## config.mk

```make
export PLATFORM = ihp-sg13g2
export DESIGN_NAME = fft_sequencer_flat
export DESIGN_NICKNAME = d
export VERILOG_FILES = /design/src/rtl/fft_sequencer_if.sv /design/src/rtl/fft_sequencer.sv /design/src/flat_wrapper.sv
export SDC_FILE = /design/constraint.sdc
export NUM_CORES = 1
export LEC_CHECK = 0
export CAP_MARGIN = 20
export CORE_ASPECT_RATIO = 0.9
export CORE_MARGIN = 35
export CORE_UTILIZATION = 44
export CTS_BUF_LIST = sg13g2_buf_8
export CTS_CLUSTER_DIAMETER = 150
export DETAILED_ROUTE_END_ITERATION = 16
export DONT_BUFFER_PORTS = 1
export MAX_ROUTING_LAYER = Metal4
export PLACE_DENSITY = 0.63
export SKIP_CTS_REPAIR_TIMING = 1
export SLEW_MARGIN = 20
export SYNTH_ARGS = -nofsm -noshare
export SYNTH_HDL_FRONTEND = slang
export SYNTH_SLANG_ARGS = --single-unit
export TNS_END_PERCENT = 1
```

## constraint.sdc

```tcl
create_clock -name clock -period 1.35 [get_ports clock]
set_input_delay 0.2025 -clock clock [delete_from_list [all_inputs] [get_ports clock]]
set_output_delay 0.2025 -clock clock [all_outputs]
set_load 0.005 [all_outputs]
```

## src/rtl/fft_sequencer_if.sv

```systemverilog
// rtl/fft_sequencer_if.sv - butterfly issue and write-back sequencing bus
interface fft_sequencer_if #(
    parameter int N_LOG2 = 6
);
    localparam int STAGE_W = $clog2(N_LOG2 + 1);

    logic                start;
    logic                hold;
    logic                busy;
    logic                done;
    logic [STAGE_W-1:0]  stage;
    logic                rd_valid;
    logic [N_LOG2-1:0]   addr_a;
    logic [N_LOG2-1:0]   addr_b;
    logic [N_LOG2-2:0]   twiddle_address;
    logic                wb_valid;
    logic [N_LOG2-1:0]   wb_addr_a;
    logic [N_LOG2-1:0]   wb_addr_b;

    modport master (
        input  start, hold,
        output busy, done, stage, rd_valid, addr_a, addr_b, twiddle_address,
               wb_valid, wb_addr_a, wb_addr_b
    );

    modport slave (
        output start, hold,
        input  busy, done, stage, rd_valid, addr_a, addr_b, twiddle_address,
               wb_valid, wb_addr_a, wb_addr_b
    );
endinterface

```

## src/rtl/fft_sequencer.sv

```systemverilog
// rtl/fft_sequencer.sv - radix-2 FFT butterfly address sequencer with fixed-latency write-back tracking
module fft_sequencer #(
    parameter int N_LOG2       = 6,
    parameter int BFLY_LATENCY = 4
) (
    input  logic            clock,
    input  logic            reset,
    fft_sequencer_if.master bus
);
    localparam int                     STAGE_W    = $clog2(N_LOG2 + 1);
    localparam int                     JW         = N_LOG2 - 1;
    localparam logic [JW-1:0]          J_LAST     = '1;
    localparam logic [STAGE_W-1:0]     STAGE_LAST = STAGE_W'(N_LOG2 - 1);
    // Oldest pipeline slot retires this cycle, so only the younger slots count as pending.
    localparam logic [BFLY_LATENCY-1:0] PEND_MASK = {BFLY_LATENCY{1'b1}} >> 1;

    typedef enum logic [1:0] {IDLE, ISSUE, DRAIN, DONE} state_t;

    state_t                  state;
    logic [JW-1:0]           j;
    logic [BFLY_LATENCY-1:0] pipe_valid;
    logic [N_LOG2-1:0]       pipe_a [BFLY_LATENCY];
    logic [N_LOG2-1:0]       pipe_b [BFLY_LATENCY];

    logic                    issue;
    logic                    pending;
    logic [JW-1:0]           pos;
    logic [JW-1:0]           tw_next;
    logic [STAGE_W-1:0]      tw_shift;
    logic [N_LOG2-1:0]       span;
    logic [N_LOG2-1:0]       grp;
    logic [N_LOG2-1:0]       a_next;
    logic [N_LOG2-1:0]       b_next;

    always_comb begin
        issue    = (state == ISSUE) && !bus.hold;
        pending  = |(pipe_valid & PEND_MASK);
        span     = N_LOG2'(1) << bus.stage;
        pos      = j & ~({JW{1'b1}} << bus.stage);
        grp      = {1'b0, j} >> bus.stage;
        a_next   = (grp << (bus.stage + STAGE_W'(1))) | {1'b0, pos};
        b_next   = a_next | span;
        tw_shift = STAGE_LAST - bus.stage;
        tw_next  = pos << tw_shift;
    end

    always_ff @(posedge clock or negedge reset) begin
        if (!reset) begin
            state               <= IDLE;
            j                   <= '0;
            bus.stage           <= '0;
            bus.busy            <= 1'b0;
            bus.done            <= 1'b0;
            bus.rd_valid        <= 1'b0;
            bus.addr_a          <= '0;
            bus.addr_b          <= '0;
            bus.twiddle_address <= '0;
            bus.wb_valid        <= 1'b0;
            bus.wb_addr_a       <= '0;
            bus.wb_addr_b       <= '0;
            pipe_valid          <= '0;
            for (int i = 0; i < BFLY_LATENCY; i++) begin
                pipe_a[i] <= '0;
                pipe_b[i] <= '0;
            end
        end else begin
            bus.done     <= 1'b0;
            bus.rd_valid <= issue;
            if (issue) begin
                bus.addr_a          <= a_next;
                bus.addr_b          <= b_next;
                bus.twiddle_address <= tw_next;
            end

            // Write-back shadow of each issue; advances regardless of hold.
            pipe_valid[0] <= issue;
            pipe_a[0]     <= a_next;
            pipe_b[0]     <= b_next;
            for (int i = 1; i < BFLY_LATENCY; i++) begin
                pipe_valid[i] <= pipe_valid[i-1];
                pipe_a[i]     <= pipe_a[i-1];
                pipe_b[i]     <= pipe_b[i-1];
            end
            bus.wb_valid <= pipe_valid[BFLY_LATENCY-1];
            if (pipe_valid[BFLY_LATENCY-1]) begin
                bus.wb_addr_a <= pipe_a[BFLY_LATENCY-1];
                bus.wb_addr_b <= pipe_b[BFLY_LATENCY-1];
            end

            case (state)
                IDLE: begin
                    if (bus.start) begin
                        state     <= ISSUE;
                        bus.stage <= '0;
                        j         <= '0;
                        bus.busy  <= 1'b1;
                    end
                end
                ISSUE: begin
                    if (issue) begin
                        j <= j + JW'(1);
                        if (j == J_LAST) begin
                            state <= DRAIN;
                        end
                    end
                end
                DRAIN: begin
                    if (!pending) begin
                        if (bus.stage == STAGE_LAST) begin
                            state    <= DONE;
                            bus.done <= 1'b1;
                        end else begin
                            state     <= ISSUE;
                            bus.stage <= bus.stage + STAGE_W'(1);
                            j         <= '0;
                        end
                    end
                end
                DONE: begin
                    state    <= IDLE;
                    bus.busy <= 1'b0;
                end
                default: state <= IDLE;
            endcase
        end
    end
endmodule
```

## src/flat_wrapper.sv

```systemverilog
// flat-port wrapper written by rule: the top's interface ports become plain ports
module fft_sequencer_flat 
#(
    parameter int N_LOG2       = 6,
    parameter int BFLY_LATENCY = 4
)
  (clock, reset, bus_start, bus_hold, bus_busy, bus_done, bus_stage, bus_rd_valid, bus_addr_a, bus_addr_b, bus_twiddle_address, bus_wb_valid, bus_wb_addr_a, bus_wb_addr_b);
  fft_sequencer_if #(.N_LOG2(N_LOG2)) bus_i ();
  input  logic clock;
  input  logic reset;
  input wire logic [$bits(bus_i.start)-1:0] bus_start;
  input wire logic [$bits(bus_i.hold)-1:0] bus_hold;
  output wire logic [$bits(bus_i.busy)-1:0] bus_busy;
  output wire logic [$bits(bus_i.done)-1:0] bus_done;
  output wire logic [$bits(bus_i.stage)-1:0] bus_stage;
  output wire logic [$bits(bus_i.rd_valid)-1:0] bus_rd_valid;
  output wire logic [$bits(bus_i.addr_a)-1:0] bus_addr_a;
  output wire logic [$bits(bus_i.addr_b)-1:0] bus_addr_b;
  output wire logic [$bits(bus_i.twiddle_address)-1:0] bus_twiddle_address;
  output wire logic [$bits(bus_i.wb_valid)-1:0] bus_wb_valid;
  output wire logic [$bits(bus_i.wb_addr_a)-1:0] bus_wb_addr_a;
  output wire logic [$bits(bus_i.wb_addr_b)-1:0] bus_wb_addr_b;
  assign bus_i.start = bus_start;
  assign bus_i.hold = bus_hold;
  assign bus_busy = bus_i.busy;
  assign bus_done = bus_i.done;
  assign bus_stage = bus_i.stage;
  assign bus_rd_valid = bus_i.rd_valid;
  assign bus_addr_a = bus_i.addr_a;
  assign bus_addr_b = bus_i.addr_b;
  assign bus_twiddle_address = bus_i.twiddle_address;
  assign bus_wb_valid = bus_i.wb_valid;
  assign bus_wb_addr_a = bus_i.wb_addr_a;
  assign bus_wb_addr_b = bus_i.wb_addr_b;
  fft_sequencer #(.N_LOG2(N_LOG2), .BFLY_LATENCY(BFLY_LATENCY)) u_core (.clock(clock), .reset(reset), .bus(bus_i));
endmodule
```

# ---- After elaboration in Yosys (flattened, before gate mapping)
# Index checks and enable logic that the tools add are counted.
dict set report word_totals {
  register_bits 95
  latch_bits 0
  mem_bits_rw 0
  mem_bits_ro 0
  output_inout_bits 36
  elab_cells 74
  n_memories 0
}
dict set report classes {
  addsub 3
  multipliers 0
  n_div 0
  order_cmp 0
  eq_ne 10
  n_shift 5
  n_mux 20
  bitwise_logic 4
  reduce_logical 11
}
# op n
set op_table {}
lappend op_table {{$mux W5} 4}
lappend op_table {{$pmux W5 S3} 1}
lappend op_table {{$mux W2} 5}
lappend op_table {{$mux W3} 3}
lappend op_table {{$ne A2 B2 Y1 const B} 4}
lappend op_table {{$pmux W2 S4} 1}
lappend op_table {{$reduce_and A4 Y1} 2}
lappend op_table {{$or A6 B5 Y6} 1}
lappend op_table {{$or A6 B6 Y6} 1}
lappend op_table {{$pmux W3 S2} 1}
lappend op_table {{$shl A1 B3 Y6 const A} 1}
lappend op_table {{$shl A6 B3 Y6} 1}
lappend op_table {{$shr A5 B3 Y6} 1}
lappend op_table {{$add A5 B1 Y5 const B} 1}
lappend op_table {{$and A5 B5 Y5} 1}
lappend op_table {{$eq A5 B5 Y1 const B} 1}
lappend op_table {{$not A5 Y5} 1}
lappend op_table {{$reduce_and A5 Y1} 1}
lappend op_table {{$shl A5 B3 Y5} 1}
lappend op_table {{$shl A5 B3 Y5 const A} 1}
lappend op_table {{$eq A2 B2 Y1 const B} 2}
lappend op_table {{$mux W1} 4}
lappend op_table {{$reduce_bool A2 Y1} 2}
lappend op_table {{$add A3 B1 Y3 const B} 1}
lappend op_table {{other kinds (11)} 11}

# ---- Longest topological paths before layout
# Gate-level depths: netlist (run 1).
dict set report logic_depth {
  word_depth 5
  mapped_depth 8
  ltp_nobuf 5
}

# ---- Worst setup path after synthesis (run 1)
# No wires, ideal clock.
dict set report synth_timing {
  path_kind {register -> register}
  startpoint {register u_core.state[1]}
  endpoint {register u_core.bus.addr_a[4] (netlist name)}
  setup_ns 0.122
  arrival_time_ns 0.856
  required_ns 1.228
  slack_ns 0.372
  path_stages_with_launch 8
  path_buffers 3
  synth_period_minus_slack_ns 0.978
  cell_sequence {dfrbpq_1 buf_8 nand2b_2 or2_1 buf_8 inv_16 buf_16 mux2_1}
}
dict set report synth_via {
  elab_chain_cells 2
}
# element line_no
set synth_rtl {}
lappend synth_rtl {{start, declared} fft_sequencer.sv:19} ;# state_t state;
lappend synth_rtl {{start signal, assigned} fft_sequencer.sv:49} ;# state <= IDLE;
lappend synth_rtl {{start signal, assigned} fft_sequencer.sv:93} ;# state <= ISSUE;
lappend synth_rtl {{start signal, assigned} fft_sequencer.sv:103} ;# state <= DRAIN;
lappend synth_rtl {{$eq A2 B1 Y1} fft_sequencer.sv:36} ;# issue = (state == ISSUE) && !bus.hold;
lappend synth_rtl {{$logic_and A1 B1 Y1} fft_sequencer.sv:36}
lappend synth_rtl {{named net u_core.issue} fft_sequencer.sv:25} ;# logic issue;
# The timed path passes the listed nets, and every way through them passes these cells.
# A chain may end at the register's enable or synchronous reset.

# ---- Worst setup path after layout (run 1)
dict set report layout_timing {
  startpoint {register u_core.state[0]}
  endpoint {register u_core.bus.addr_b[4] (netlist name)}
}
dict set report layout_via {
  elab_chain_cells 2
}
# element line_no
set layout_rtl {}
lappend layout_rtl {{$eq A2 B1 Y1} fft_sequencer.sv:36}
lappend layout_rtl {{$logic_and A1 B1 Y1} fft_sequencer.sv:36}
# Every way passes these cells.

==> results of run 1 <==
[sequential cells by signal, summed over array words and instances, names as in the netlist]
register,count
u_core.bus.wb_valid,1
u_core.pipe_valid,4
u_core.j,5
u_core.bus.addr_b,6
u_core.bus.stage,3
u_core.bus.busy,1
u_core.bus.addr_a,6
u_core.bus.wb_addr_a,6
u_core.pipe_a,24
u_core.bus.wb_addr_b,6
u_core.bus.done,1
u_core.state,2
u_core.pipe_b,24
u_core.bus.twiddle_address,5
[layout by cell type, fill, tap and decap left out, drive strengths merged, types with 4 or more instances in the layout]
cell type and n:
nor2b 8, o21ai 29, inv 15, a21oi 11, mux2 28, nand2 13, dfrbpq 94, or2 4
nor2 10, nor3 5, buf 37, nand2b 4, a22oi 9, nand3 4
[through the flow]
stage                     util, %  setup WS (ns)  power (mW)  area, sq um
after global placement       45.7          0.214        6.56         6320
after global routing         48.6         0.0600        8.41         6730
after CTS                    48.6          0.144        8.16         6730
after floorplan                 -          0.372        6.31         6360
after detailed placement     45.7          0.160        6.60         6320
final                        48.6          0.152        8.04         6730
[layer usage]
layer   track usage [%]  part of all wire [%]
Metal2             8.40                    55
Metal3             5.41                    44
Metal4                0                   1.1
Metal5                -                     0
[cells by family after synthesis]
family,after synthesis,share of synthesized area (%)
buf+inv,26,4.62
flops,94,72.4
simple gates,52,7.13
mux,28,8.19
compound gates,51,7.67
[worst paths after layout]
kind / startpoint / to
setup / recovery: u_core.state[0]$_DFFE_PN0P_ / u_core.bus.addr_b[4]$_DFFE_PN0P_
hold / removal: reset / u_core.state[0]$_DFFE_PN0P_
setup reg to reg: u_core.state[0]$_DFFE_PN0P_ / u_core.bus.addr_b[4]$_DFFE_PN0P_
hold reg to reg: u_core.pipe_b[11]$_DFF_PN0_ / u_core.pipe_b[5]$_DFF_PN0_
max in group asynchronous: reset / u_core.pipe_a[18]$_DFF_PN0_
min in group clock: bus_hold / u_core.bus.twiddle_address[0]$_DFFE_PN0P_
[power by group]
group,internal [mW],switching [mW]
registers,5.23,0.319
logic,0.483,0.474
clock network,0.920,0.618
total,6.63,1.41
[area by class of cell]
class / instances / area (sq um)
clock buffer: 17 / 401
sequential: 94 / 4600
inverter: 13 / 99.8
multi-input combinational: 131 / 1460
timing repair buffer: 20 / 151
clock inverter: 2 / 10.9
fill: 734 / 7110
==> results.toml, run 1 <==
[timing]
rsz0062_at_grt = "no"
drv_slew = 0
clock_skew_ns = 0.00323
hold_viol_final = 0
fin_hold_ws_ns = 0.0897
setup_violations = 0
min_period_ns = 1.20
worst_slew_pin_slew_ns = 0.284
period_share_pct = 88.7
setup_tns_ns = 0
drv_fanout = 1
slew_headroom_pct = 88.7
fmax_mhz = 835

[logic_synthesis]
netlist_top_cells_count = "dfrbpq_1, o21ai_1, mux2_1, nand2_1, inv_1"
synth_seq_cells = 94
synth_top_area_share_pct = 72.4
avgSynthCellArea_sq_um = 25.3
syn_area_sq_um = 6360
synth_top_cell_by_area = "dfrbpq_1"
yosysMostFrequentCell = "dfrbpq_1"
seq_area_frac_synth_pct = 72.4
synth_area_leaders = "dfrbpq_1, mux2_1, o21ai_1"
ys.flop_type = "dfrbpq_1"
syn-num-nets = 255
synthCells = 251
synth.distinct_cells = 27
ys_warn_count = 1

[status]
status = "finished with violations"
violations = "fanout limit"

[route]
wirelength_mm = 8.79
wl_metal4_um = 100
metal2_length_mm = 4.79
drtAntennaViolNets = 0
vias = 1869
drt_iter0_drc = 60
wl_per_cell_um = 31.7
wl_metal3_mm = 3.90
drcViolationCount = 0
viasPerCell = 6.75
dr.pass1.iters = 4

[worst_setup_path]
r2r_slack_ns = 0.15
path_class = "register to register"
worstPathMaxFanout = 8
start_kind = "register"
end_kind = "register"
slowest_delay_ns = 0.29
path_depth = 5
required_ns = 1.45
cp_slowest_cell = "or2_1"
crit_buf_inv = 2
crit_path_cell_trace = "nand2b_2 > or2_1 > inv_16 > buf_1 > mux2_2"
worstPathArrival_ns = 1.30
r2r_cells = 5
critical_path.top_delay_family = "simple AND/OR/NAND/NOR gates"

[die]
num_rows = 29
start_util_pct = 46.0
die-area_sq_um = 36200
num_tap_cells = 0
die_width_um = 197
io_pins = 40
fp.dieH_um = 184
core_area_sq_um = 13800

[global_routing]
grt_usage_pct = 4.67
grt_pass1_wl_mm = 13.6
grt_max_degree = 95
first_global_vias = 1991
grt_antenna_before_repair = 0
grt.overflow.total = 0

[clocking]
htreeDepth = 4
cts_tree = "built"
root_buffer = "buf_8"
clock_sinks = 94
cts_buffer_depth = 2
cts_buffers = 17
cts.clk_slew.worst_paths_ns = 0.03
clk_latency_ns = 0.22

[power_and_ir_drop]
p_leak_nw = 491
vdd_drop_max_v = 0.0151
power_density_nw_per_um2 = 1190

[min_path]
hold_class = "primary input to async pin"

[placement]
dp.cells = 258
hpwl_mm = 6.23
port_buffers = 0
gp_congestion = 0.586

[final_layout]
areaGrowthSynthToFinish_pct = 5.79
drive_gt1_share_pct = 10.8
num_antenna_cells = 0
finalNetCount = 281
stdcell_count = 277

[flow_run]
max-cap-violations = 0
Note: power is estimated with default switching activity, not from simulation.
==> run 2: changes to the inputs <==
- CORE_ASPECT_RATIO: 0.9 -> 1.2
- CTS_CLUSTER_SIZE: not set -> 5
==> results.toml, run 2 (synthesized netlist as in run 1, its figures left out) <==
[global_routing]
grt.overflow.total = 0
first_global_vias = 1892
grt_max_degree = 95
grt_pass1_wl_mm = 13.5
grt_usage_pct = 4.74
grt_antenna_before_repair = 0

[power_and_ir_drop]
power_density_nw_per_um2 = 1200
vdd_drop_max_v = 0.00693
p_leak_nw = 505

[status]
violations = "fanout limit"
status = "finished with violations"

[clocking]
clk_latency_ns = 0.23
cts_buffers = 17
cts.clk_slew.worst_paths_ns = 0.03
cts_buffer_depth = 2
clock_sinks = 94
root_buffer = "buf_8"
cts_tree = "built"
htreeDepth = 4

[final_layout]
finalNetCount = 276
final_cell_area_sq_um = 6710
mostFrequentLayoutCells = "dfrbpq_1, o21ai_1, mux2_1"
areaGrowthSynthToFinish_pct = 5.50
drive_gt1_share_pct = 11.8
top_regs = "u_core.pipe_a (24), u_core.pipe_b (24)"
stdcell_count = 272
layout_commonest_cell = "dfrbpq_1"
num_antenna_cells = 0

[placement]
dpl_cell_area_sq_um = 6300
dp.cells = 253
gp_congestion = 0.604
dp_worst_setup_slack_ns = 0.231
hpwl_mm = 6.22
port_buffers = 0

[timing]
slew_headroom_pct = 89.4
drv_slew = 0
worst_slew_pin_slew_ns = 0.267
fin_ws_ns = 0.226
setup_violations = 0
rsz0062_at_grt = "no"
period_share_pct = 83.2
clock_skew_ns = 0.00258
min_period_ns = 1.12
hold_viol_final = 0
setup_tns_ns = 0
drv_fanout = 1
fin_hold_ws_ns = 0.0885
fmax_mhz = 890

[die]
num_rows = 34
num_tap_cells = 0
die_width_um = 180
io_pins = 40
core_area_sq_um = 14100
start_util_pct = 45.2
die-area_sq_um = 36300
fp.dieH_um = 202

[worst_setup_path]
start_kind = "register"
required_ns = 1.46
path_class = "register to register"
end_kind = "register"
worstPathMaxFanout = 8
worstPathArrival_ns = 1.23

[route]
wl_per_cell_um = 32.7
drt_iter0_drc = 83
viasPerCell = 6.76
drtAntennaViolNets = 0
wirelength_mm = 8.89
drcViolationCount = 0
vias = 1840
dr.pass1.iters = 4

[min_path]
hold_class = "primary input to async pin"

[flow_run]
max-cap-violations = 0
## run 2: final cells by class
cell class	instances	area, sq um
Fill cell	761	7350
Sequential cell	94	4600
Multi-Input combinational cell	131	1460
Clock buffer	17	401
Timing Repair Buffer	15	132
Inverter	13	99.8
Clock inverter	2	10.9
## run 2: critical path: stages (launching register included)
cell	delay [ns]
dfrbpq_1	0.18
nand2b_2	0.16
or2_1	0.28
inv_16	0.05
buf_2	0.14
mux2_2	0.20
## run 2: metrics by stage
stage          power, mW  utilization [%]
5_1_grt             8.42             47.7
4_1_cts             8.16             47.7
2_1_floorplan       6.31                -
3_5_place_dp        6.60             44.8
6_report            8.05             47.7
3_3_place_gp        6.57             44.8
## run 2: metal layers
layer	share of wire (%)	routed length, um	vias to the layer above	track usage (%)
Metal1	-	-	989	-
Metal2	58	5130	835	8.91
Metal3	41	3680	16	5.22
Metal4	0.79	70	0	0
Metal5	0	0	-	-
## run 2: final timing paths
kind	from	to	slack (ns)	cells after the start
max	u_core.state[1]$_DFFE_PN0P_	u_core.bus.addr_b[5]$_DFFE_PN0P_	0.23	5
min	reset	u_core.state[0]$_DFFE_PN0P_	0.09	0
max reg2reg	u_core.state[1]$_DFFE_PN0P_	u_core.bus.addr_b[5]$_DFFE_PN0P_	0.23	5
min reg2reg	u_core.pipe_b[15]$_DFF_PN0_	u_core.pipe_b[9]$_DFF_PN0_	0.19	0
max in group asynchronous	reset	u_core.pipe_valid[3]$_DFF_PN0_	1.20	0
min in group clock	bus_hold	u_core.state[0]$_DFFE_PN0P_	0.15	2
## run 2: power by group
| part | internal [mW] | switching [mW] | total [mW] |
|---|---|---|---|
| combinational | 0.479 | 0.453 | 0.932 |
| sequential | 5.23 | 0.345 | 5.57 |
| clock | 0.920 | 0.627 | 1.55 |
==> run 3: changes to the inputs <==
- PLACE_DENSITY: 0.63 -> 0.66
- clock period: 1.35 -> 1 ns (I/O delays scaled with it)
==> results.toml, run 3 (synthesized netlist as in run 1, its figures left out) <==
[final_layout]
num_antenna_cells = 0
drive_gt1_share_pct = 13.4
areaGrowthSynthToFinish_pct = 8.56
finalNetCount = 295
layout_commonest_cell = "dfrbpq_1"
mostFrequentLayoutCells = "dfrbpq_1, o21ai_1, buf_1"
seq_area_sq_um = 4610
top_regs = "u_core.pipe_a (24), u_core.pipe_b (24)"
multi_input_area_sq_um = 1480
fill_cells = 767

[worst_setup_path]
r2r_slack_ns = 0.03
end_kind = "register"
path_class = "register to register"
start_kind = "register"
worstPathArrival_ns = 1.08
required_ns = 1.11
worstPathMaxFanout = 7

[route]
viasPerCell = 6.37
drtAntennaViolNets = 0
vias = 1855
wirelength_mm = 8.83
drt_iter0_drc = 79
dr.pass1.iters = 4
drcViolationCount = 0
wl_per_cell_um = 30.3

[clocking]
cts_buffers = 17
root_buffer = "buf_8"
cts_tree = "built"
cts_buffer_depth = 2
htreeDepth = 4
clk_latency_ns = 0.23
clock_sinks = 94
cts.clk_slew.worst_paths_ns = 0.03

[global_routing]
first_global_vias = 1950
grt_pass1_wl_mm = 13.5
grt_antenna_before_repair = 0
grt.overflow.total = 0
grt_max_degree = 95
grt_usage_pct = 4.67

[timing]
worst_slew_pin_slew_ns = 0.222
fin_ws_ns = 0.0331
hold_viol_final = 0
min_period_ns = 0.967
setup_violations = 0
period_share_pct = 96.7
drv_fanout = 1
rsz0062_at_grt = "no"
clock_skew_ns = 0.00560
drv_slew = 0
fmax_mhz = 1030
setup_tns_ns = 0
slew_headroom_pct = 91.1

[power_and_ir_drop]
power_mw = 11.0
vdd_drop_max_v = 0.0231
power_density_nw_per_um2 = 1590
p_leak_nw = 493

[die]
core_area_sq_um = 14100
die_width_um = 180
num_rows = 34
die-area_sq_um = 36300
num_tap_cells = 0
io_pins = 40
fp.dieH_um = 202
start_util_pct = 45.2

[placement]
dp_worst_setup_slack_ns = -0.0428
port_buffers = 0
gp_congestion = 0.611
hpwl_mm = 6.28

[flow_run]
max-cap-violations = 0

[status]
status = "finished with violations"
violations = "fanout limit"

[min_path]
hold_class = "primary input to async pin"
-- run 3: power by group --
group	internal, mW	switching [mW]	total (mW)
logic	0.734	0.695	1.43
registers	7.06	0.413	7.47
clock network	1.24	0.849	2.09
total	9.03	1.96	11.0
-- run 3: layer usage --
| metal | up-vias | GRT usage, % | share of wire (%) | routed length (um) |
|---|---|---|---|---|
| Metal4 | 0 | 0 | 0.53 | 47 |
| Metal2 | 828 | 8.52 | 57 | 5010 |
| Metal1 | 1017 | - | - | - |
| Metal5 | - | - | 0 | 0 |
| Metal3 | 10 | 5.36 | 43 | 3780 |
-- run 3: final cells by class --
type	count	area share, %
clock inverter	2	0.158
clock buffer	17	5.81
sequential	94	66.7
timing repair buffer	34	4.44
multi-input combinational	131	21.4
inverter	13	1.45
-- run 3: final timing paths --
check,depth (start not counted),startpoint,endpoint
max,5,u_core.state[1]$_DFFE_PN0P_,u_core.bus.addr_b[4]$_DFFE_PN0P_
min,0,reset,u_core.bus.twiddle_address[1]$_DFFE_PN0P_
max reg2reg,5,u_core.state[1]$_DFFE_PN0P_,u_core.bus.addr_b[4]$_DFFE_PN0P_
min reg2reg,0,u_core.pipe_b[12]$_DFF_PN0_,u_core.pipe_b[6]$_DFF_PN0_
max in group asynchronous,0,reset,u_core.pipe_b[2]$_DFF_PN0_
min in group clock,3,bus_hold,u_core.bus.twiddle_address[0]$_DFFE_PN0P_
-- run 3: metrics by stage --
step	hold slack, ns	util [%]	instance area, sq um	instances
final	0.0309	49.1	6910	291
after global routing	0.0343	49.1	6910	291
after CTS	0.0789	48.7	6850	287
after detailed placement	0.184	45.8	6440	268
after global placement	0.184	45.8	6440	268
after floorplan	0.184	-	6360	251
-- run 3: worst max-delay path: stages, from the launching register on --
cell and delay, ns:
dfrbpq_1 0.22, nand2b_2 0.13, or2_2 0.20, inv_16 0.05, buf_8 0.08, mux2_2 0.17
